This design was run with modified .lib files in place of the original ASAP7 PDK's. Gate delays, capacitances and power were changed (see the excerpt below), so these are not the results of the original ASAP7. The PDK's .lef, .gds and wire RC files are unchanged.

File: config.mk
export PLATFORM = asap7
export DESIGN_NAME = tx_flat
export DESIGN_NICKNAME = d
export VERILOG_FILES = /design/src/rtl/tx_if.sv /design/src/rtl/tx.sv /design/src/flat_wrapper.sv
export SDC_FILE = /design/constraint.sdc
export NUM_CORES = 1
export LEC_CHECK = 0
export BUFFER_PORTS_ARGS = -buffer_cell BUFx2_ASAP7_75t_R
export CORE_ASPECT_RATIO = 1.1
export CORE_MARGIN = 3
export CORE_UTILIZATION = 29
export CORNER = TC
export DETAILED_ROUTE_END_ITERATION = 8
export GPL_TIMING_DRIVEN = 0
export HOLD_SLACK_MARGIN = 12.0
export PLACE_DENSITY = 0.5
export REMOVE_ABC_BUFFERS = 1
export SYNTH_ARGS = -nofsm -noshare
export SYNTH_HDL_FRONTEND = slang
export SYNTH_SLANG_ARGS = --single-unit
export TC_NLDM_LIB_FILES = /design/modified/asap7sc7p5t_AO_RVT_TT_nldm_211120.lib /design/modified/asap7sc7p5t_INVBUF_RVT_TT_nldm_220122.lib /design/modified/asap7sc7p5t_OA_RVT_TT_nldm_211120.lib /design/modified/asap7sc7p5t_SIMPLE_RVT_TT_nldm_211120.lib /design/modified/asap7sc7p5t_SEQ_RVT_TT_nldm_220123.lib
File: constraint.sdc
# times in ps, capacitances in fF
create_clock -name clk -period 455 [get_ports clk]
set_input_delay 22.75 -clock clk [delete_from_list [all_inputs] [get_ports clk]]
set_output_delay 22.75 -clock clk [all_outputs]
set_load 10 [all_outputs]
File: src/rtl/tx_if.sv
// Byte-stream handshake between a frame source and the transmitter.
// The source drives a byte plus framing info; the transmitter answers with ready.
interface tx_if;
  logic [7:0] data;
  logic [2:0] data_bits;
  logic       last;
  logic       valid;
  logic       ready;

  modport master (output data, data_bits, last, valid, input ready);
  modport slave  (input data, data_bits, last, valid, output ready);
endinterface

File: src/rtl/tx.sv
// Card-to-reader transmitter: frames bytes as SOC, Manchester data bits, odd parity, EOC,
// and drives a subcarrier-modulated load-modulation output.
module tx #(
  parameter int BIT_CLKS = 128,
  parameter int SC_CLKS  = 16
) (
  input  logic clk,
  input  logic rst_n,
  tx_if.slave  byteIf,
  output logic lm_out,
  output logic busy,
  output logic underflow
);

  localparam int CW   = $clog2(BIT_CLKS);
  localparam int SW   = $clog2(SC_CLKS);
  localparam int HALF = BIT_CLKS / 2;

  typedef enum logic [2:0] {IDLE, SOC, DATA, PARITY, EOC} state_e;

  state_e          state_q, state_d;
  logic [CW-1:0]   bitCnt_q, bitCnt_d;
  logic [SW-1:0]   scCnt_q, scCnt_d;
  logic [2:0]      bitIdx_q, bitIdx_d;
  logic [2:0]      lastIdx_q, lastIdx_d;
  logic [7:0]      byte_q, byte_d;
  logic            last_q, last_d;
  logic            bitVal_q, bitVal_d;
  logic            acc_q, acc_d;
  logic            ready_q, ready_d;
  logic            lm_q, lm_d;
  logic            busy_q, busy_d;
  logic            uf_q, uf_d;

  logic            accept;
  logic            lastCyc;
  logic            scWrap;
  logic            inFrame;
  logic            firstHalf;

  assign accept  = byteIf.valid && ready_q;
  assign lastCyc = (bitCnt_q == CW'(BIT_CLKS - 1));
  assign scWrap  = (scCnt_q == SW'(SC_CLKS - 1));

  assign byteIf.ready = ready_q;
  assign lm_out       = lm_q;
  assign busy         = busy_q;
  assign underflow    = uf_q;

  always_comb begin
    state_d   = state_q;
    bitIdx_d  = bitIdx_q;
    lastIdx_d = lastIdx_q;
    byte_d    = byte_q;
    last_d    = last_q;
    bitVal_d  = bitVal_q;
    acc_d     = acc_q;
    ready_d   = ready_q;
    uf_d      = 1'b0;
    bitCnt_d  = (state_q == IDLE || lastCyc) ? '0 : bitCnt_q + 1'b1;
    scCnt_d   = (state_q == IDLE || lastCyc || scWrap) ? '0 : scCnt_q + 1'b1;

    case (state_q)
      IDLE: begin
        if (accept) begin
          byte_d    = byteIf.data;
          last_d    = byteIf.last;
          lastIdx_d = (byteIf.last && byteIf.data_bits != 3'd0) ? byteIf.data_bits - 3'd1 : 3'd7;
          state_d   = SOC;
          bitVal_d  = 1'b1;
          ready_d   = 1'b0;
        end
      end
      SOC: begin
        if (lastCyc) begin
          state_d  = DATA;
          bitIdx_d = 3'd0;
          bitVal_d = byte_q[0];
        end
      end
      DATA: begin
        if (lastCyc) begin
          if (bitIdx_q != lastIdx_q) begin
            bitIdx_d = bitIdx_q + 3'd1;
            bitVal_d = byte_q[bitIdx_q + 3'd1];
          end else if (lastIdx_q == 3'd7) begin
            state_d  = PARITY;
            bitVal_d = ~^byte_q;
            ready_d  = !last_q;
          end else begin
            state_d  = EOC;
            bitVal_d = 1'b0;
          end
        end
      end
      PARITY: begin
        // The parity value lives in bitVal_q, so the byte registers can take the successor now.
        if (accept) begin
          byte_d    = byteIf.data;
          last_d    = byteIf.last;
          lastIdx_d = (byteIf.last && byteIf.data_bits != 3'd0) ? byteIf.data_bits - 3'd1 : 3'd7;
          acc_d     = 1'b1;
          ready_d   = 1'b0;
        end
        if (lastCyc) begin
          ready_d = 1'b0;
          acc_d   = 1'b0;
          if (acc_q || accept) begin
            state_d  = DATA;
            bitIdx_d = 3'd0;
            bitVal_d = byte_d[0];
          end else begin
            state_d  = EOC;
            bitVal_d = 1'b0;
            uf_d     = !last_q;
          end
        end
      end
      EOC: begin
        if (lastCyc) begin
          state_d = IDLE;
          ready_d = 1'b1;
        end
      end
      default: state_d = IDLE;
    endcase

    // A logic 1 modulates the first half-bit, a logic 0 the second half-bit.
    inFrame   = (state_d == SOC) || (state_d == DATA) || (state_d == PARITY);
    firstHalf = (bitCnt_d < CW'(HALF));
    lm_d      = inFrame && (firstHalf == bitVal_d) && (scCnt_d < SW'(SC_CLKS / 2));
    busy_d    = (state_d != IDLE);
  end

  always_ff @(posedge clk or negedge rst_n) begin
    if (!rst_n) begin
      state_q   <= IDLE;
      bitCnt_q  <= '0;
      scCnt_q   <= '0;
      bitIdx_q  <= 3'd0;
      lastIdx_q <= 3'd7;
      byte_q    <= 8'd0;
      last_q    <= 1'b0;
      bitVal_q  <= 1'b0;
      acc_q     <= 1'b0;
      ready_q   <= 1'b1;
      lm_q      <= 1'b0;
      busy_q    <= 1'b0;
      uf_q      <= 1'b0;
    end else begin
      state_q   <= state_d;
      bitCnt_q  <= bitCnt_d;
      scCnt_q   <= scCnt_d;
      bitIdx_q  <= bitIdx_d;
      lastIdx_q <= lastIdx_d;
      byte_q    <= byte_d;
      last_q    <= last_d;
      bitVal_q  <= bitVal_d;
      acc_q     <= acc_d;
      ready_q   <= ready_d;
      lm_q      <= lm_d;
      busy_q    <= busy_d;
      uf_q      <= uf_d;
    end
  end

endmodule

File: src/flat_wrapper.sv
// flat-port wrapper written by rule: the top's interface ports become plain ports
module tx_flat 
#(
  parameter int BIT_CLKS = 128,
  parameter int SC_CLKS  = 16
)
  (clk, rst_n, lm_out, busy, underflow, byteIf_data, byteIf_data_bits, byteIf_last, byteIf_valid, byteIf_ready);
  tx_if byteIf_i ();
  input  logic clk;
  input  logic rst_n;
  output logic lm_out;
  output logic busy;
  output logic underflow;
  input wire logic [$bits(byteIf_i.data)-1:0] byteIf_data;
  input wire logic [$bits(byteIf_i.data_bits)-1:0] byteIf_data_bits;
  input wire logic [$bits(byteIf_i.last)-1:0] byteIf_last;
  input wire logic [$bits(byteIf_i.valid)-1:0] byteIf_valid;
  output wire logic [$bits(byteIf_i.ready)-1:0] byteIf_ready;
  assign byteIf_i.data = byteIf_data;
  assign byteIf_i.data_bits = byteIf_data_bits;
  assign byteIf_i.last = byteIf_last;
  assign byteIf_i.valid = byteIf_valid;
  assign byteIf_ready = byteIf_i.ready;
  tx #(.BIT_CLKS(BIT_CLKS), .SC_CLKS(SC_CLKS)) u_core (.clk(clk), .rst_n(rst_n), .byteIf(byteIf_i), .lm_out(lm_out), .busy(busy), .underflow(underflow));
endmodule
File: asap7_excerpts/config.mk
# Excerpt of asap7/config.mk
# A value set with ?= is a default, which the design's own settings replace.
export DONT_USE_CELLS          = *x1p*_ASAP7* *xp*_ASAP7*
export DONT_USE_CELLS          += SDF* ICG*
export IO_PLACER_H             ?= M4
export IO_PLACER_V             ?= M5
export PLACE_DENSITY ?= 0.60
export MIN_ROUTING_LAYER       ?= M2
export MIN_CLK_ROUTING_LAYER   ?= M4
export MAX_ROUTING_LAYER       ?= M7
File: asap7_excerpts/tech.lef
# Excerpt of asap7/lef/asap7_tech_1x_201209.lef
LAYER M1
  TYPE ROUTING ;
  DIRECTION VERTICAL ;
  PITCH 0.036 ;
  WIDTH 0.018 ;
END M1
LAYER M2
  TYPE ROUTING ;
  DIRECTION HORIZONTAL ;
  WIDTH 0.018 ;
  PITCH 0.045 0.036 ;
END M2
LAYER M3
  TYPE ROUTING ;
  DIRECTION VERTICAL ;
  PITCH 0.036 ;
  WIDTH 0.018 ;
END M3
LAYER M4
  TYPE ROUTING ;
  DIRECTION HORIZONTAL ;
  PITCH 0.048 ;
  WIDTH 0.024 ;
END M4
LAYER M5
  TYPE ROUTING ;
  DIRECTION VERTICAL ;
  PITCH 0.048 ;
  WIDTH 0.024 ;
END M5
LAYER M6
  TYPE ROUTING ;
  DIRECTION HORIZONTAL ;
  PITCH 0.064 ;
  WIDTH 0.032 ;
END M6
LAYER M7
  TYPE ROUTING ;
  DIRECTION VERTICAL ;
  PITCH 0.064 ;
  WIDTH 0.032 ;
  TYPE ROUTING ;
  DIRECTION VERTICAL ;
END M7
# Excerpt of asap7/lef/asap7sc7p5t_28_R_1x_220121a.lef
SITE asap7sc7p5t
  CLASS CORE ;
  SIZE 0.054 BY 0.270 ;
END asap7sc7p5t
File: asap7_excerpts/setRC.tcl
# Excerpt of asap7/setRC.tcl
# kohm/um and fF/um, for estimates until the routed wires are extracted.
set_layer_rc -layer M2 -resistance 4.62311E-02 -capacitance 1.84542E-01
set_layer_rc -layer M3 -resistance 3.63251E-02 -capacitance 1.53955E-01
set_layer_rc -layer M4 -resistance 2.03083E-02 -capacitance 1.89434E-01
set_layer_rc -layer M5 -resistance 1.93005E-02 -capacitance 1.71593E-01
set_layer_rc -layer M6 -resistance 1.18619E-02 -capacitance 1.76146E-01
set_layer_rc -layer M7 -resistance 1.25311E-02 -capacitance 1.47030E-01
set_wire_rc -signal -resistance 3.23151E-02 -capacitance 1.73323E-01
set_wire_rc -clock -resistance 5.13971E-02 -capacitance 1.44549E-01
File: asap7_excerpts/modified/cells.lib
/* modified .lib: these are not the original PDK's values */
/* An excerpt, not the whole library; the values are the modified ones that the flow read. It holds,
   for a selection of cell families, the type with the most total area after synthesis of the first
   run. It also covers part of the worst setup path after layout of the first run. Some of that
   path's arcs have their delay table, with only the index points near the path's slews and loads.
   Where several tables fit an arc's edges, the slowest sets its delay; tables that set no delay on
   this path are left out. Further tables are examples, with their first few index points only. All
   files have the units and conditions of the first. Other cells, attributes and tables are omitted.
   */
/* /design/modified/asap7sc7p5t_AO_RVT_TT_nldm_211120.lib (modified) */
library (asap7sc7p5t_AO_RVT_TT_nldm_211120) {
  delay_model : table_lookup;
  capacitive_load_unit (1,ff);
  leakage_power_unit : "1pW";
  time_unit : "1ps";
  voltage_unit : "1V";
  nom_voltage : 0.7;
  lu_table_template (delay_template_7x7_x1) {
    variable_1 : input_net_transition;
    variable_2 : total_output_net_capacitance;
  }
  power_lut_template (power_template_7x7_x1) {
    variable_1 : input_transition_time;
    variable_2 : total_output_net_capacitance;
  }
  cell (AO21x1_ASAP7_75t_R) {
    area : 0.08748;
    leakage_power () {
      value : 64.3065;
    }
    pin (Y) {
      direction : output;
      function : "(A1 * A2) + (B)";
      max_capacitance : 46.08;
      timing () {
        related_pin : "A1";
        timing_sense : positive_unate;
        timing_type : combinational;
        cell_rise (delay_template_7x7_x1) {
          index_1 ("5, 10, 20");
          index_2 ("0.72, 1.44");
          values ( \
            "8.41425, 10.0657", \
            "8.97335, 10.6241", \
            "10.0003, 11.6528" \
          );
        }
      }
      internal_power () {
        related_pin : "B";
        when : "(!A1 * !A2)";
        rise_power (power_template_7x7_x1) {
          index_1 ("5, 10");
          index_2 ("0.72, 1.44, 2.88");
          values ( \
            "0.0778254, 0.080947, 0.0835026", \
            "0.0746222, 0.0775675, 0.0802171" \
          );
        }
      }
    }
    pin (A1) {
      direction : input;
      capacitance : 0.578266;
      rise_capacitance : 0.578266;
      fall_capacitance : 0.569378;
    }
    pin (A2) {
      direction : input;
      capacitance : 0.592821;
      rise_capacitance : 0.592821;
      fall_capacitance : 0.592394;
    }
    pin (B) {
      direction : input;
      capacitance : 0.593566;
      rise_capacitance : 0.58709;
      fall_capacitance : 0.593566;
    }
  }
}
/* /design/modified/asap7sc7p5t_INVBUF_RVT_TT_nldm_220122.lib (modified) */
library (asap7sc7p5t_INVBUF_RVT_TT_nldm_211120) {
  lu_table_template (delay_template_7x7_x1) {
    variable_1 : input_net_transition;
    variable_2 : total_output_net_capacitance;
  }
  cell (BUFx2_ASAP7_75t_R) {
    area : 0.0729;
    leakage_power () {
      value : 113.234;
    }
    pin (Y) {
      direction : output;
      function : "A";
      max_capacitance : 92.16;
      timing () {
        related_pin : "A";
        timing_sense : positive_unate;
        timing_type : combinational;
        cell_rise (delay_template_7x7_x1) {
          index_1 ("5, 10, 20");
          index_2 ("1.44, 2.88");
          values ( \
            "13.0257, 15.576", \
            "14.393, 16.8897", \
            "16.8779, 19.3914" \
          );
        }
      }
    }
    pin (A) {
      direction : input;
      capacitance : 0.507565;
      rise_capacitance : 0.507565;
      fall_capacitance : 0.507518;
    }
  }
  cell (INVx1_ASAP7_75t_R) {
    area : 0.04374;
    leakage_power () {
      value : 21.9983;
    }
    pin (Y) {
      direction : output;
      function : "!A";
      max_capacitance : 46.08;
      timing () {
        related_pin : "A";
        timing_sense : negative_unate;
        timing_type : combinational;
        cell_rise (delay_template_7x7_x1) {
          index_1 ("10, 20");
          index_2 ("0.72, 1.44");
          values ( \
            "7.82942, 10.4543", \
            "10.4339, 13.7417" \
          );
        }
      }
    }
    pin (A) {
      direction : input;
      capacitance : 0.545537;
      rise_capacitance : 0.545537;
      fall_capacitance : 0.545289;
    }
  }
}
/* /design/modified/asap7sc7p5t_OA_RVT_TT_nldm_211120.lib (modified) */
library (asap7sc7p5t_OA_RVT_TT_nldm_211120) {
  lu_table_template (delay_template_7x7_x1) {
    variable_1 : input_net_transition;
    variable_2 : total_output_net_capacitance;
  }
  cell (OA22x2_ASAP7_75t_R) {
    area : 0.1458;
    pin (Y) {
      direction : output;
      function : "(A1 * B1) + (A1 * B2) + (A2 * B1) + (A2 * B2)";
      max_capacitance : 92.16;
      timing () {
        related_pin : "A1";
        timing_sense : positive_unate;
        timing_type : combinational;
        when : "(!A2 * B1 * !B2)";
        cell_rise (delay_template_7x7_x1) {
          index_1 ("10, 20, 40");
          index_2 ("1.44, 2.88, 5.76");
          values ( \
            "20.9812, 24.2706, 29.9554", \
            "23.9908, 27.2716, 32.9459", \
            "29.1125, 32.434, 38.1159" \
          );
        }
      }
    }
    pin (A1) {
      direction : input;
      capacitance : 0.481567;
      rise_capacitance : 0.475708;
      fall_capacitance : 0.481567;
    }
    pin (A2) {
      direction : input;
      capacitance : 0.515559;
      rise_capacitance : 0.515559;
      fall_capacitance : 0.515044;
    }
    pin (B1) {
      direction : input;
      capacitance : 0.440134;
      rise_capacitance : 0.440063;
      fall_capacitance : 0.440134;
    }
    pin (B2) {
      direction : input;
      capacitance : 0.4881;
      rise_capacitance : 0.4881;
      fall_capacitance : 0.482118;
    }
  }
  cell (OAI21x1_ASAP7_75t_R) {
    area : 0.11664;
    leakage_power () {
      value : 93.857;
    }
    pin (Y) {
      direction : output;
      function : "(!A1 * !A2) + (!B)";
      max_capacitance : 46.08;
    }
    pin (A1) {
      direction : input;
      capacitance : 0.978912;
      rise_capacitance : 0.978912;
      fall_capacitance : 0.965404;
    }
    pin (A2) {
      direction : input;
      capacitance : 0.838197;
      rise_capacitance : 0.838197;
      fall_capacitance : 0.838131;
    }
    pin (B) {
      direction : input;
      capacitance : 1.10061;
      rise_capacitance : 1.09872;
      fall_capacitance : 1.10061;
    }
  }
}
/* /design/modified/asap7sc7p5t_SIMPLE_RVT_TT_nldm_211120.lib (modified) */
library (asap7sc7p5t_SIMPLE_RVT_TT_nldm_211120) {
  lu_table_template (delay_template_7x7_x1) {
    variable_1 : input_net_transition;
    variable_2 : total_output_net_capacitance;
  }
  power_lut_template (power_template_7x7_x1) {
    variable_1 : input_transition_time;
    variable_2 : total_output_net_capacitance;
  }
  cell (AND3x1_ASAP7_75t_R) {
    area : 0.08748;
    leakage_power () {
      value : 64.4864;
    }
    pin (Y) {
      direction : output;
      function : "(A * B * C)";
      max_capacitance : 46.08;
      internal_power () {
        related_pin : "C";
        rise_power (power_template_7x7_x1) {
          index_1 ("5, 10, 20");
          index_2 ("0.72, 1.44");
          values ( \
            "0.0884578, 0.0923165", \
            "0.085549, 0.0892308", \
            "0.0812606, 0.0846011" \
          );
        }
      }
    }
    pin (A) {
      direction : input;
      capacitance : 0.62514;
      rise_capacitance : 0.624448;
      fall_capacitance : 0.62514;
    }
    pin (B) {
      direction : input;
      capacitance : 0.586196;
      rise_capacitance : 0.586196;
      fall_capacitance : 0.573567;
    }
    pin (C) {
      direction : input;
      capacitance : 0.585427;
      rise_capacitance : 0.585427;
      fall_capacitance : 0.571634;
    }
  }
  cell (AND3x2_ASAP7_75t_R) {
    area : 0.10206;
    pin (Y) {
      direction : output;
      function : "(A * B * C)";
      max_capacitance : 92.16;
      timing () {
        related_pin : "C";
        timing_sense : positive_unate;
        timing_type : combinational;
        cell_rise (delay_template_7x7_x1) {
          index_1 ("5, 10");
          index_2 ("1.44, 2.88");
          values ( \
            "15.66, 17.9757", \
            "16.2083, 18.5352" \
          );
        }
      }
    }
    pin (A) {
      direction : input;
      capacitance : 0.625885;
      rise_capacitance : 0.624516;
      fall_capacitance : 0.625885;
    }
    pin (B) {
      direction : input;
      capacitance : 0.583853;
      rise_capacitance : 0.583853;
      fall_capacitance : 0.571731;
    }
    pin (C) {
      direction : input;
      capacitance : 0.619161;
      rise_capacitance : 0.619161;
      fall_capacitance : 0.606178;
    }
  }
  cell (NAND2x1_ASAP7_75t_R) {
    area : 0.08748;
    leakage_power () {
      value : 65.6896;
    }
    pin (Y) {
      direction : output;
      function : "(!A) + (!B)";
      max_capacitance : 46.08;
      timing () {
        related_pin : "A";
        timing_sense : negative_unate;
        timing_type : combinational;
        cell_rise (delay_template_7x7_x1) {
          index_1 ("5, 10, 20");
          index_2 ("0.72, 1.44");
          values ( \
            "6.95266, 8.93867", \
            "8.10197, 10.1532", \
            "10.553, 12.5655" \
          );
        }
      }
    }
    pin (A) {
      direction : input;
      capacitance : 0.802048;
      rise_capacitance : 0.802048;
      fall_capacitance : 0.772717;
    }
    pin (B) {
      direction : input;
      capacitance : 0.802168;
      rise_capacitance : 0.800963;
      fall_capacitance : 0.802168;
    }
  }
  cell (NOR2x1_ASAP7_75t_R) {
    area : 0.08748;
    leakage_power () {
      value : 53.3408;
    }
    pin (Y) {
      direction : output;
      function : "(!A * !B)";
      max_capacitance : 46.08;
      timing () {
        related_pin : "A";
        timing_sense : negative_unate;
        timing_type : combinational;
        cell_rise (delay_template_7x7_x1) {
          index_1 ("5, 10");
          index_2 ("0.72, 1.44");
          values ( \
            "5.7926, 7.54369", \
            "6.73104, 8.49596" \
          );
        }
      }
    }
    pin (A) {
      direction : input;
      capacitance : 0.971319;
      rise_capacitance : 0.934831;
      fall_capacitance : 0.971319;
    }
    pin (B) {
      direction : input;
      capacitance : 0.986665;
      rise_capacitance : 0.986665;
      fall_capacitance : 0.984269;
    }
  }
  cell (OR3x1_ASAP7_75t_R) {
    area : 0.08748;
    leakage_power () {
      value : 70.1384;
    }
    pin (Y) {
      direction : output;
      function : "(A) + (B) + (C)";
      max_capacitance : 46.08;
      timing () {
        related_pin : "A";
        timing_sense : positive_unate;
        timing_type : combinational;
        cell_fall (delay_template_7x7_x1) {
          index_1 ("40, 80, 160");
          index_2 ("1.44, 2.88, 5.76");
          values ( \
            "32.5888, 37.6101, 46.2464", \
            "39.5233, 44.6866, 53.6457", \
            "49.6032, 54.9237, 63.7111" \
          );
        }
      }
      timing () {
        related_pin : "C";
        timing_sense : positive_unate;
        timing_type : combinational;
        cell_fall (delay_template_7x7_x1) {
          index_1 ("10, 20, 40, 80");
          index_2 ("11.52, 23.04");
          values ( \
            "57.1357, 88.6007", \
            "58.8932, 90.3504", \
            "62.0642, 93.5046", \
            "67.0438, 98.5362" \
          );
        }
      }
    }
    pin (A) {
      direction : input;
      capacitance : 0.532358;
      rise_capacitance : 0.532358;
      fall_capacitance : 0.530471;
    }
    pin (B) {
      direction : input;
      capacitance : 0.497756;
      rise_capacitance : 0.487569;
      fall_capacitance : 0.497756;
    }
    pin (C) {
      direction : input;
      capacitance : 0.498013;
      rise_capacitance : 0.486876;
      fall_capacitance : 0.498013;
    }
  }
  cell (OR5x1_ASAP7_75t_R) {
    area : 0.11664;
    pin (Y) {
      direction : output;
      function : "(A) + (B) + (C) + (D) + (E)";
      max_capacitance : 46.08;
      timing () {
        related_pin : "E";
        timing_sense : positive_unate;
        timing_type : combinational;
        cell_fall (delay_template_7x7_x1) {
          index_1 ("20, 40, 80");
          index_2 ("2.88, 5.76");
          values ( \
            "50.5855, 60.5473", \
            "53.302, 63.2626", \
            "57.5295, 67.5817" \
          );
        }
      }
    }
    pin (A) {
      direction : input;
      capacitance : 0.464995;
      rise_capacitance : 0.464995;
      fall_capacitance : 0.463767;
    }
    pin (B) {
      direction : input;
      capacitance : 0.4227;
      rise_capacitance : 0.41234;
      fall_capacitance : 0.4227;
    }
    pin (C) {
      direction : input;
      capacitance : 0.421205;
      rise_capacitance : 0.410548;
      fall_capacitance : 0.421205;
    }
    pin (D) {
      direction : input;
      capacitance : 0.421772;
      rise_capacitance : 0.411337;
      fall_capacitance : 0.421772;
    }
    pin (E) {
      direction : input;
      capacitance : 0.45535;
      rise_capacitance : 0.444158;
      fall_capacitance : 0.45535;
    }
  }
  cell (TIEHIx1_ASAP7_75t_R) {
    area : 0.04374;
    leakage_power () {
      value : 0.613783;
    }
    pin (H) {
      direction : output;
      function : "1";
    }
  }
  cell (XNOR2x2_ASAP7_75t_R) {
    area : 0.16038;
    leakage_power () {
      value : 146.653;
    }
    pin (Y) {
      direction : output;
      function : "(A * B) + (!A * !B)";
      max_capacitance : 92.16;
      timing () {
        related_pin : "A";
        timing_sense : positive_unate;
        timing_type : combinational;
        when : "B";
        cell_rise (delay_template_7x7_x1) {
          index_1 ("5, 10");
          index_2 ("1.44, 2.88");
          values ( \
            "14.9705, 17.4971", \
            "15.7599, 18.286" \
          );
        }
      }
    }
    pin (A) {
      direction : input;
      capacitance : 0.807304;
      rise_capacitance : 0.803766;
      fall_capacitance : 0.807304;
    }
    pin (B) {
      direction : input;
      capacitance : 0.780489;
      rise_capacitance : 0.780489;
      fall_capacitance : 0.693689;
    }
  }
}
/* /design/modified/asap7sc7p5t_SEQ_RVT_TT_nldm_220123.lib (modified) */
library (asap7sc7p5t_SEQ_RVT_TT_nldm_220123) {
  lu_table_template (delay_template_7x7) {
    variable_1 : input_net_transition;
    variable_2 : total_output_net_capacitance;
  }
  power_lut_template (passive_power_template_7x1) {
    variable_1 : input_transition_time;
  }
  cell (DFFASRHQNx1_ASAP7_75t_R) {
    area : 0.37908;
    leakage_power () {
      value : 178.904;
    }
    pin (QN) {
      direction : output;
      function : "IQN";
      max_capacitance : 46.08;
      timing () {
        related_pin : "CLK";
        timing_sense : non_unate;
        timing_type : rising_edge;
        cell_fall (delay_template_7x7) {
          index_1 ("20, 40");
          index_2 ("1.44, 2.88, 5.76");
          values ( \
            "49.9414, 57.1219, 67.7328", \
            "54.4167, 61.5994, 72.2134" \
          );
        }
      }
    }
    pin (CLK) {
      direction : input;
      capacitance : 0.388835;
      rise_capacitance : 0.388835;
      fall_capacitance : 0.387321;
      internal_power () {
        when : "(!D * !RESETN * !SETN * !QN)";
        rise_power (passive_power_template_7x1) {
          index_1 ("5, 10");
          values ( \
            "0.141517, 0.139977" \
          );
        }
      }
    }
    pin (D) {
      direction : input;
      capacitance : 0.47181;
      rise_capacitance : 0.47181;
      fall_capacitance : 0.469354;
    }
    pin (RESETN) {
      direction : input;
      capacitance : 0.621424;
      rise_capacitance : 0.621424;
      fall_capacitance : 0.619352;
    }
    pin (SETN) {
      direction : input;
      capacitance : 0.906738;
      rise_capacitance : 0.904882;
      fall_capacitance : 0.906738;
    }
    ff (IQN,IQNN) {
      clear : "!SETN";
      clocked_on : "CLK";
      next_state : "!D";
      preset : "!RESETN";
    }
  }
}
# results with the modified .lib
The excerpt's cells in the synthesized netlist of the first run

Cells by type:

| cell                          | number | total area (sq um) |
|---|---|---|
| DFFASRHQNx1                   | 35     | 13.268 |
| AND3x1                        | 22     | 1.925 |
| AO21x1                        | 19     | 1.662 |
| OR3x1                         | 17     | 1.487 |
| OAI21x1                       | 12     | 1.400 |
| XNOR2x2                       | 8      | 1.283 |
| NOR2x1                        | 14     | 1.225 |
| NAND2x1                       | 9      | 0.787 |
| BUFx2                         | 9      | 0.656 |
| INVx1                         | 14     | 0.612 |
| OR5x1                         | 2      | 0.233 |
| OA22x2                        | 1      | 0.146 |
| AND3x2                        | 1      | 0.102 |
| TIEHIx1                       | 1      | 0.044 |
| types not in the excerpt (15) | 49     | 5.701 |
| all cells                     | 213    | 30.531 |

Worst setup path after layout of the first run, arc by arc

Extracted parasitics: loads include the wires, and delays are computed at the effective capacitance, not at the whole load.

Kind: reg-to-reg
Clock arrival at the launching flip-flop: 38.8 ps

Arc by arc:

| cell        | timing arc | transitions  | input wire delay (ps) | input slew (ps) | load (fF) | cell delay (ps) |
|---|---|---|---|---|---|---|
| DFFASRHQNx1 | CLK -> QN  | rise -> fall | 0.0                   | 26.9            | 3.83      | 62.1 |
| OR5x1       | E -> Y     | fall -> fall | 0.2                   | 36.2            | 4.46      | 58.1 |
| OR3x1       | C -> Y     | fall -> fall | 0.3                   | 37.2            | 14.69     | 68.8 |
| OR3x1       | A -> Y     | fall -> fall | 3.0                   | 94.1            | 1.83      | 42.6 |
| INVx1       | A -> Y     | fall -> rise | 0.2                   | 18.3            | 0.62      | 9.5 |
| OR3x1       | B -> Y     | rise -> rise | 0.1                   | 10.0            | 1.79      | 16.8 |
| OA22x2      | A1 -> Y    | rise -> rise | 0.1                   | 16.2            | 0.80      | 21.4 |
| AND3x2      | C -> Y     | rise -> rise | 0.1                   | 8.4             | 0.83      | 15.0 |

Arrival time: 337.2 ps
Data required time: 483.9 ps
Setup slack: 146.8 ps

# results with the modified .lib
==> impl_metrics.json, run 1 <==
{
  "cts.sinks": 35,
  "netlist_instances": 213,
  "diodes": 0,
  "report.final.slew_viol_count": 0,
  "hold_path_end": "u_core.byteIf.ready",
  "hold_viol": 0,
  "cts_resized": 0,
  "ys_types": 29,
  "crit_fanout": 18,
  "drc": 0,
  "drv_cap": 0,
  "cpPeakStageDelay_ps": 69,
  "die-height_um": 16.76,
  "ys.warnings.count": 1,
  "clkTransAtPathRegs_ps": 27,
  "clock.fmax_mhz": 3244,
  "rsz0062_at_grt": "false",
  "setup_viol": 0,
  "io_pins": 19,
  "start_util_pct": 30.61,
  "first_pass_iters": 2,
  "min-delay-start": "byteIf_valid",
  "areaGrowthSynthToFinish_pct": 22.06,
  "worst_slew_pin_slew_ps": 117.2,
  "drive_above_1_share_pct": 31.38,
  "register_area_um2": 13.27,
  "vias": 2148,
  "synthXorXnorAreaFrac_pct": 7.880,
  "grt_use_total_pct": 2.775,
  "via_per_inst": 5.869,
  "powerDensity_mw_per_mm2": 2316,
  "worstSetupEndpointType": "flop",
  "clockBufferDepth": 2,
  "htree_levels": 2,
  "routedWlPerCell_um": 1.648,
  "core_um2": 99.73,
  "fin_worst_skew_ps": 3.967,
  "period_needed_ps": 308.2,
  "worstReg2RegStart": "u_core.bitCnt_q[0]",
  "detail-route-antenna-nets": 0,
  "cts_root_buffer": "BUFx2",
  "cts_inserted_buffers": 5,
  "cts_setup_buffers": 0,
  "crit_top_cell": "OR3x1",
  "preCtsSetupSlack_ps": 150.5,
  "cts_tree": "done",
  "min_path_cells": 4,
  "die_x_um": 15.78,
  "fillCellCount": 511,
  "status": "completed",
  "min_period_over_period_pct": 67.74,
  "rrSetupSlack_ps": 147,
  "slew_headroom_pct": 63.39,
  "gp_congestion": 0.5181,
  "fin_ws_ps": 146.8,
  "synth_comb_area_leader": "simple AND/OR/NAND/NOR gates",
  "nets": 304,
  "min_path_type": "in2reg",
  "cp_slowest_cell": "OR3x1",
  "seq_area_frac_synth_pct": 43.46,
  "rows": 38,
  "worstPathArrival_ps": 337,
  "syn-mean-instance-area_um2": 0.1433,
  "leakagePower_nw": 20.28,
  "crit_path_start_kind": "flop",
  "postCtsHoldBufs": 23,
  "multi_input_area_um2": 15.57,
  "crit_type": "reg2reg",
  "worstPathCellList": "OR5x1 -> OR3x1 -> OR3x1 -> INVx1 -> OR3x1 -> OA22x2 -> AND3x2",
  "setup_tns_ps": 0,
  "clk_latency_ps": 39,
  "place.port_buffers": 18,
  "grt_max_degree": 36,
  "synth_fa_ha_area_share_pct": 0,
  "grt_pass1_wl_um": 971,
  "routed_wl_um": 603,
  "synth_compound_area_share_pct": 18.62,
  "grt_pass1_vias": 2012,
  "syn_area_um2": 30.53,
  "yosys.area_share.simple_pct": 24.50,
  "cp.required_ps": 484,
  "r2r_cells": 7,
  "die_area_um2": 264.5,
  "ir_drop_mv": 0.9970,
  "dp_hpwl_um": 429.2,
  "r2r-end": "u_core.lm_out",
  "synth-seq-cells": 35,
  "grt_overflow": 0,
  "drtIter0Drc": 45
}
[worst max-delay path, delay by kind of cell (launching register included)]
kind            cells  cell delay (ps)
simple gates        5              201
flops               1               62
compound gates      1               21
buf+inv             1               10
[area by class of cell]
| cell class | count | area share, % |
|---|---|---|
| Multi-Input combinational cell | 151 | 41.78 |
| Inverter | 14 | 1.643 |
| Tap cell | 76 | 5.947 |
| Timing Repair Buffer | 47 | 9.194 |
| Clock inverter | 3 | 0.7433 |
| Clock buffer | 5 | 0.9781 |
| Tie cell | 35 | 4.108 |
| Sequential cell | 35 | 35.60 |
[cell usage in the layout, fill, tap and decap left out, types with 2 or more instances in the layout]
cell type and instances:
AOI21x1 5, AOI22x1 2, OAI21x1 12, TIEHIx1 35, AND3x1 22, NOR2x1 14
OR5x1 2, XOR2x2 7, OR4x1 3, AO22x1 2, AND4x1 2, AND2x2 9
XNOR2x2 8, AO21x1 19, OR3x1 17, BUFx2 52, DFFASRHQNx1 35, AO32x1 4
INVx1 14, OR2x2 3, NAND2x1 9, OA21x2 6
[power breakdown]
part	leakage (nW)	internal [W]	switching, W
clock	0.426	0.0000102	0.0000314
sequential	3.95	0.0000352	0
combinational	15.9	0.00000387	0.00000558
[logic make-up after synthesis]
kind of cell	after synthesis
other cells	1
flops	35
buf+inv	26
simple gates	83
compound gates	53
xor+xnor	15
[stage by stage]
stage                     util [%]  std cells  total power (W)  hold WS, ps  cell area, um^2
after floorplan                  -        235       0.00003866        1.683            30.98
after global placement       34.61        329       0.00004254        35.42            34.51
after global routing         37.37        366       0.00009089        12.09            37.27
final                        37.37        366       0.00008630        14.45            37.27
after detailed placement     34.61        329       0.00004258        35.52            34.51
after CTS                    36.93        360       0.00008734        12.36            36.83
[synthesized netlist by cell type, drive strengths merged]
| library cell | count | area, um^2 |
|---|---|---|
| OA21 | 6 | 0.6124 |
| AO22 | 2 | 0.2624 |
| OAI21 | 12 | 1.400 |
| AO32 | 4 | 0.4666 |
| AO21 | 19 | 1.662 |
| AOI22 | 2 | 0.2916 |
| TIEHI | 1 | 0.04374 |
| XNOR2 | 8 | 1.283 |
| DFFASRHQN | 35 | 13.27 |
| BUF | 12 | 1.035 |
| AND2 | 9 | 0.7873 |
| AND3 | 23 | 2.027 |
| NOR3 | 1 | 0.1604 |
| OR4 | 3 | 0.3062 |
| XOR2 | 7 | 1.123 |
| OR5 | 2 | 0.2333 |
| OA211 | 1 | 0.1166 |
| AOI21 | 5 | 0.5832 |
| INV | 14 | 0.6124 |
| OR2 | 3 | 0.2624 |
| OA22 | 1 | 0.1458 |
| AND4 | 2 | 0.2041 |
| AO221 | 1 | 0.1458 |
| NOR2 | 14 | 1.225 |
| OR3 | 17 | 1.487 |
| NAND2 | 9 | 0.7873 |
[worst max-delay path by stage]
| stage | from | endpoint | slack (ps) | cells past startpoint |
|---|---|---|---|---|
| floorplan | u_core.bitCnt_q[0] | u_core.lm_out | 172 | 7 |
| global placement | u_core.bitCnt_q[0] | u_core.lm_out | 149 | 7 |
| detailed placement | u_core.bitCnt_q[0] | u_core.lm_out | 150 | 7 |
| CTS | u_core.bitCnt_q[0] | u_core.lm_out | 147 | 7 |
| global route | u_core.bitCnt_q[0] | u_core.lm_out | 136 | 7 |
| finish | u_core.bitCnt_q[0] | u_core.lm_out | 147 | 7 |
[metal layers]
layer	global-route usage, %	routed length [um]	share of wire [%]
M6	0	0	0
M5	0.7291	13	2.2
M2	5.825	240	40
M7	0	0	0
M4	1.650	57	9.5
M3	5.351	290	48
[sequential cells by signal, summed over array words and instances (netlist names)]
name and count:
u_core.busy 1, u_core.byteIf.ready 1, u_core.lm_out 1, u_core.bitIdx_q 3
u_core.bitCnt_q 7, u_core.state_q 3, u_core.lastIdx_q 3, u_core.underflow 1
u_core.last_q 1, u_core.byte_q 8, u_core.scCnt_q 4, u_core.acc_q 1
u_core.bitVal_q 1
Power figures use the tool's default switching activity.
==> inputs of run 2 (changes only) <==
Settings changed: ABC_AREA set to 1, PLACE_DENSITY 0.5 to 0.51.
Clock period 455 ps to 280 ps, I/O delays scaled along.
# results with the modified .lib
==> run 2 against run 1 <==
Against the previous run: synthesized area grew 4.1%; highest routed layer unchanged; worst setup slack lost 80 ps; sequential share of layout area shrank 2.7 points; critical endpoint is now u_core.byte_q[6]; critical path type unchanged; routed wire length grew 0.33%; via count grew 3.4%; largest cell class unchanged; die area grew 2.6%; critical path depth grew 1; maximum frequency grew 44%; cell count grew 10%; clock power grew 78%; design area grew 8.3%.
==> impl_metrics.json, run 2 <==
{
  "status": "completed",
  "multi_input_area_um2": 16.39,
  "synth_comb_area_leader": "simple AND/OR/NAND/NOR gates",
  "rows": 39,
  "wl_m2_um": 241,
  "cts_inserted_buffers": 5,
  "min_period_over_period_pct": 76.33,
  "start_util_pct": 30.38,
  "grt_overflow": 0,
  "rsz0062_at_grt": "false",
  "synth_top_area_cell": "DFFASRHQNx1",
  "register_area_um2": 13.27,
  "wl_m3_um": 293,
  "netlist_instances": 226,
  "report.final.slew_viol_count": 0,
  "combPwrFrac_pct": 11.3,
  "via_per_inst": 5.514,
  "top_layer": "M5",
  "synth_compound_area_share_pct": 21.06,
  "syn-mean-instance-area_um2": 0.1406,
  "synth_top_area_share_pct": 41.74,
  "largest_reg_flops": 8,
  "grt_use_total_pct": 2.779,
  "hold_viol": 0,
  "drtIter0Drc": 43,
  "p_seq_share_pct": 38.2,
  "synth-seq-cells": 35,
  "first_pass_iters": 3,
  "cts.sinks": 35,
  "p_sw_share_pct": 36.71,
  "yosys-top-cells-count": "35 x DFFASRHQNx1, 35 x INVx1, 30 x AO21x1",
  "htree_levels": 2,
  "grt_pass1_vias": 2099,
  "layout_commonest_cell": "BUFx2",
  "fin_worst_skew_ps": 3.345,
  "cp.required_ps": 306,
  "vias": 2222,
  "clkTransAtPathRegs_ps": 23,
  "fillCellCount": 514,
  "drv_cap": 0,
  "nets": 339,
  "slew_headroom_pct": 71.12,
  "grt_pass1_wl_um": 987,
  "setup_tns_ps": 0,
  "switching_power_w": 0.00005377,
  "p_int_w": 0.00009266,
  "synthArstFlopShare_pct": 100.0,
  "worstSetupEndpointType": "flop",
  "ys_types": 31,
  "cts_root_buffer": "BUFx2",
  "clk_latency_ps": 38,
  "routed_wl_um": 605,
  "drc": 0,
  "powerDensity_mw_per_mm2": 3627,
  "top_regs": "u_core.byte_q x8, u_core.bitCnt_q x7, u_core.scCnt_q x4",
  "dp_hpwl_um": 445.9,
  "ys.warnings.count": 1,
  "layout_common_cells": "66 x BUFx2, 35 x INVx1, 35 x DFFASRHQNx1, 35 x TIEHIx1, 30 x AO21x1",
  "grt_max_degree": 32,
  "gp_congestion": 0.5339,
  "synth-main-ff-cell": "DFFASRHQNx1",
  "route.m4.wl_um": 52,
  "finalHoldWorstSlack_ps": 17.07,
  "die-height_um": 16.98,
  "ir_drop_mv": 1.570,
  "crit_type": "reg2reg",
  "die_area_um2": 271.3,
  "worst_slew_pin_slew_ps": 92.43,
  "min_path_type": "in2reg",
  "place.port_buffers": 18,
  "syn_area_um2": 31.78,
  "detail-route-antenna-nets": 0,
  "yosys.area_share.simple_pct": 23.94,
  "synth_fa_ha_area_share_pct": 0,
  "clock.fmax_mhz": 4679,
  "io_pins": 19,
  "worstPathArrival_ps": 239,
  "drive_above_1_share_pct": 35.38,
  "period_needed_ps": 213.7,
  "diodes": 0,
  "synthXorXnorAreaFrac_pct": 6.560,
  "leakagePower_nw": 22.22,
  "crit_path_start_kind": "flop",
  "setup_viol": 0,
  "clock_power_share_pct": 50.5,
  "top_register": "u_core.byte_q",
  "cts_tree": "done",
  "cts_resized": 0,
  "areaGrowthSynthToFinish_pct": 27.02,
  "core_um2": 104.6,
  "synthTopCellsByArea": "DFFASRHQNx1 42%, AO21x1 8.3%, AND3x1 5.8%",
  "routedWlPerCell_um": 1.501,
  "crit_fanout": 8,
  "seq_area_frac_synth_pct": 41.74,
  "clockBufferDepth": 2,
  "die_x_um": 15.98
}
[run 2: cell types whose count changed after synthesis, moves of 4 or more]
cell,previous run,this run
AOI22x1,2,8
NOR2x1,14,20
AOI21x1,5,11
BUFx2,9,1
AO32x1,4,0
AO21x1,19,30
NAND2x2,0,4
OR3x1,17,1
INVx1,14,35
INVx2,0,5
OAI21x1,12,0
NAND2x1,9,5
[run 2: final timing paths]
kind | start | to | slack, ps | cells after the start
max in group asynchronous | rst_n | u_core.bitIdx_q[2] | 219 | 5
setup reg to reg | u_core.state_q[2] | u_core.byte_q[6] | 66 | 8
hold reg to reg | u_core.scCnt_q[3] | u_core.scCnt_q[3] | 42 | 1
min in group asynchronous | rst_n | u_core.lastIdx_q[1] | 18 | 5
setup / recovery | u_core.state_q[2] | u_core.byte_q[6] | 66 | 8
hold / removal | byteIf_data[0] | u_core.byte_q[0] | 17 | 5
[run 2: layout make-up]
class,count,share of cell area (%)
Sequential cell,35,32.86
Tie cell,35,3.792
Inverter,41,4.695
Multi-Input combinational cell,147,40.59
Tap cell,78,5.634
Timing Repair Buffer,59,10.65
Clock buffer,8,1.770
[run 2: per-stage QoR]
step / worst slack [ps] / instance area, um^2 / util (%) / std cells / total power (W)
3_3_place_gp: 83.15 / 36.67 / 35.05 / 354 / 0.00006784
6_report: 66.29 / 40.37 / 38.59 / 403 / 0.0001464
3_5_place_dp: 84.49 / 36.67 / 35.05 / 354 / 0.00006782
5_1_grt: 58.39 / 40.37 / 38.59 / 403 / 0.0001542
4_1_cts: 69.00 / 40.08 / 38.31 / 399 / 0.0001478
2_1_floorplan: 103.6 / 33.08 / - / 258 / 0.00006190
[run 2: logic make-up (layout without fill, tap and decap cells)]
| logic type | Yosys count | count (layout) |
|---|---|---|
| buf+inv | 43 | 108 |
| flops | 35 | 35 |
| other cells | 1 | 35 |
| xor+xnor | 13 | 13 |
| compound gates | 61 | 61 |
| simple gates | 73 | 73 |
[run 2: power by group through the flow]
stage	registers [W]	clock network, W	logic, W
floorplan	0.0000577	0	0.00000425
global placement	0.0000576	0	0.0000102
detailed placement	0.0000576	0	0.0000102
CTS	0.0000559	0.0000760	0.0000159
global route	0.0000558	0.0000804	0.0000180
finish	0.0000559	0.0000739	0.0000166
[run 2: worst max-delay path, cell delays in order, from the launching register on]
cell and delay (ps):
DFFASRHQNx1 67, INVx1 25, NOR2x1 12, AO21x1 23, NAND2x2 21, INVx2 22
NOR2x1 9, AO21x1 8, BUFx2 12
[run 2: layer usage]
layer	GRT usage, %	vias up
M7	0	-
M6	0	0
M5	0.8384	0
M4	1.444	16
M3	5.415	64
M2	5.820	1241
M1	-	901
[run 2: timing repair]
item / in CTS / in global routing
hold buffers: 37 / 4
setup buffers: 0 / 0
hold endpoints to repair: 50 / 4
==> inputs of run 3 (changes only) <==
Settings changed: ABC_AREA 1 to 0.
Clock period 280 ps to 180 ps, I/O delays scaled along.
# results with the modified .lib
==> run 3 against run 2 <==
Against the previous run: the run now ends with setup timing unresolved; die area fell by 2.5%; routed wire length rose by 11%; worst setup slack got worse by 120 ps; combinational power rose by 67%; maximum frequency fell by 9.0%; count of clock-buffer cells in the layout fell by 1; non-clock buffer count rose by 33; power rose by 66%; cell count rose by 2.0%; critical path depth fell by 1; critical path type unchanged; highest routed layer unchanged.
==> impl_metrics.json, run 3 (synthesized netlist as in run 1, its figures left out) <==
{
  "status": "finished with violations",
  "failed_checks": "setup timing",
  "core_um2": 99.73,
  "grt_overflow": 0,
  "routedWlPerCell_um": 1.628,
  "cts_root_buffer": "BUFx2",
  "worstPathArrival_ps": 261,
  "fin_ws_ps": -54.78,
  "leakagePower_nw": 27.86,
  "start_util_pct": 30.61,
  "io_pins": 19,
  "top_register": "u_core.byte_q",
  "die-height_um": 16.76,
  "drtIter0Drc": 56,
  "slew_headroom_pct": 70.01,
  "hold_viol": 0,
  "cts_inserted_buffers": 5,
  "powerDensity_mw_per_mm2": 5794,
  "min_path_type": "in2async",
  "setup_tns_ps": -328.8,
  "first_pass_iters": 3,
  "cts_tree": "done",
  "top_regs": "u_core.byte_q x8, u_core.bitCnt_q x7, u_core.scCnt_q x4",
  "period_needed_ps": 234.8,
  "dp_hpwl_um": 429.4,
  "worstSetupEndpointType": "flop",
  "rows": 38,
  "diodes": 0,
  "grt_pass1_vias": 2165,
  "rsz0062_at_grt": "true",
  "clk_latency_ps": 39,
  "drv_cap": 0,
  "report.final.slew_viol_count": 0,
  "htree_levels": 2,
  "vias": 2341,
  "multi_input_area_um2": 16.04,
  "routed_wl_um": 669,
  "crit_type": "reg2reg",
  "detail-route-antenna-nets": 0,
  "fillCellCount": 550,
  "worst_slew_pin_slew_ps": 95.98,
  "cp.required_ps": 206,
  "setup_viol": 13,
  "register_area_um2": 13.27,
  "wl_m3_um": 332,
  "r2r_cells": 7,
  "wl_m2_um": 265,
  "layout_common_cells": "66 x BUFx2, 35 x DFFASRHQNx1, 35 x TIEHIx1, 27 x BUFx3, 22 x AND3x1",
  "min_period_over_period_pct": 130.4,
  "drc": 0,
  "final_core_util_pct": 41.97,
  "drive_above_1_share_pct": 42.39,
  "grt_use_total_pct": 3.069,
  "clkTransAtPathRegs_ps": 23,
  "clockBufferDepth": 2,
  "place.port_buffers": 18,
  "clock.fmax_mhz": 4259,
  "gp_congestion": 0.5229,
  "largest_reg_flops": 8,
  "cts.sinks": 35,
  "crit_fanout": 5,
  "route.m4.wl_um": 57,
  "nets": 349,
  "areaGrowthSynthToFinish_pct": 37.10,
  "layout_commonest_cell": "BUFx2",
  "ir_drop_mv": 2.335,
  "crit_path_start_kind": "flop",
  "grt_pass1_wl_um": 1069,
  "die_area_um2": 264.5,
  "die_x_um": 15.78,
  "via_per_inst": 5.696,
  "grt_max_degree": 32,
  "fin_worst_skew_ps": 3.814
}
## run 3: cell types whose count changed in the layout (fill, tap and decap cells not counted), sizes merged, moves of 4 or more
cell	change
AO32	+4
OR3	+15
AOI22	-6
AOI21	-6
AO21	-12
OAI21	+12
BUF	+32
NOR2	-8
INV	-26
## run 3: metrics by stage
stage	power (W)	std cells	hold WS (ps)	setup WS (ps)	instance area, um^2
6_report	0.0002425	411	12.63	-54.78	41.86
4_1_cts	0.0002453	403	12.71	-60.68	40.91
2_1_floorplan	0.00009769	235	-12.07	-102.7	30.98
5_1_grt	0.0002537	411	12.38	-60.33	41.86
3_3_place_gp	0.0001075	329	21.64	-125.8	34.51
3_5_place_dp	0.0001076	329	21.77	-125.1	34.51
## run 3: layer usage
metal	track usage [%]	up-vias	part of all wire, %
M6	0	0	0
M3	6.154	75	50
M4	1.650	14	8.5
M5	0.7737	0	2.1
M2	6.344	1309	40
M1	-	943	-
M7	0	-	0
## run 3: area by class of cell
| class | count | share of cell area, % |
|---|---|---|
| multi-input combinational | 151 | 38.31 |
| sequential | 35 | 31.70 |
| timing repair buffer | 92 | 17.59 |
| tap | 76 | 5.294 |
| tie | 35 | 3.657 |
| clock buffer | 7 | 1.776 |
| inverter | 14 | 1.498 |
| clock inverter | 1 | 0.1742 |
## run 3: what timing repair did
action                                  in CTS  in global routing
hold buffers                                42                  1
gates cloned                                 0                  1
setup buffers                               24                  6
gates resized for setup                      6                  7
endpoints found under the hold margin       51                  1
pin swaps                                   11                 14
endpoints found under the setup margin      30                 25
## run 3: power by group
| group | switching (W) | leakage, nW | total [W] | internal, W |
|---|---|---|---|---|
| clock network | 0.0000732 | 0.769 | 0.000126 | 0.0000525 |
| registers | 0 | 3.95 | 0.0000891 | 0.0000891 |
| logic | 0.0000153 | 23.1 | 0.0000278 | 0.0000124 |
## run 3: worst max-delay path, stage by stage, from the launching register on
cell and delay [ps]:
DFFASRHQNx1 50, OR5x1 44, OR3x2 35, OR3x1 29, INVx1 9, OR3x1 17
OA22x2 22, AND3x2 15
## run 3: final timing paths
kind | startpoint | endpoint | slack [ps]
setup / recovery | u_core.bitCnt_q[1] | u_core.lm_out | -55
hold / removal | rst_n | u_core.byteIf.ready | 13
setup reg to reg | u_core.bitCnt_q[1] | u_core.lm_out | -55
hold reg to reg | u_core.lastIdx_q[2] | u_core.lastIdx_q[2] | 43
max in group asynchronous | rst_n | u_core.underflow | 123
min in group clk | byteIf_data[7] | u_core.byte_q[7] | 15
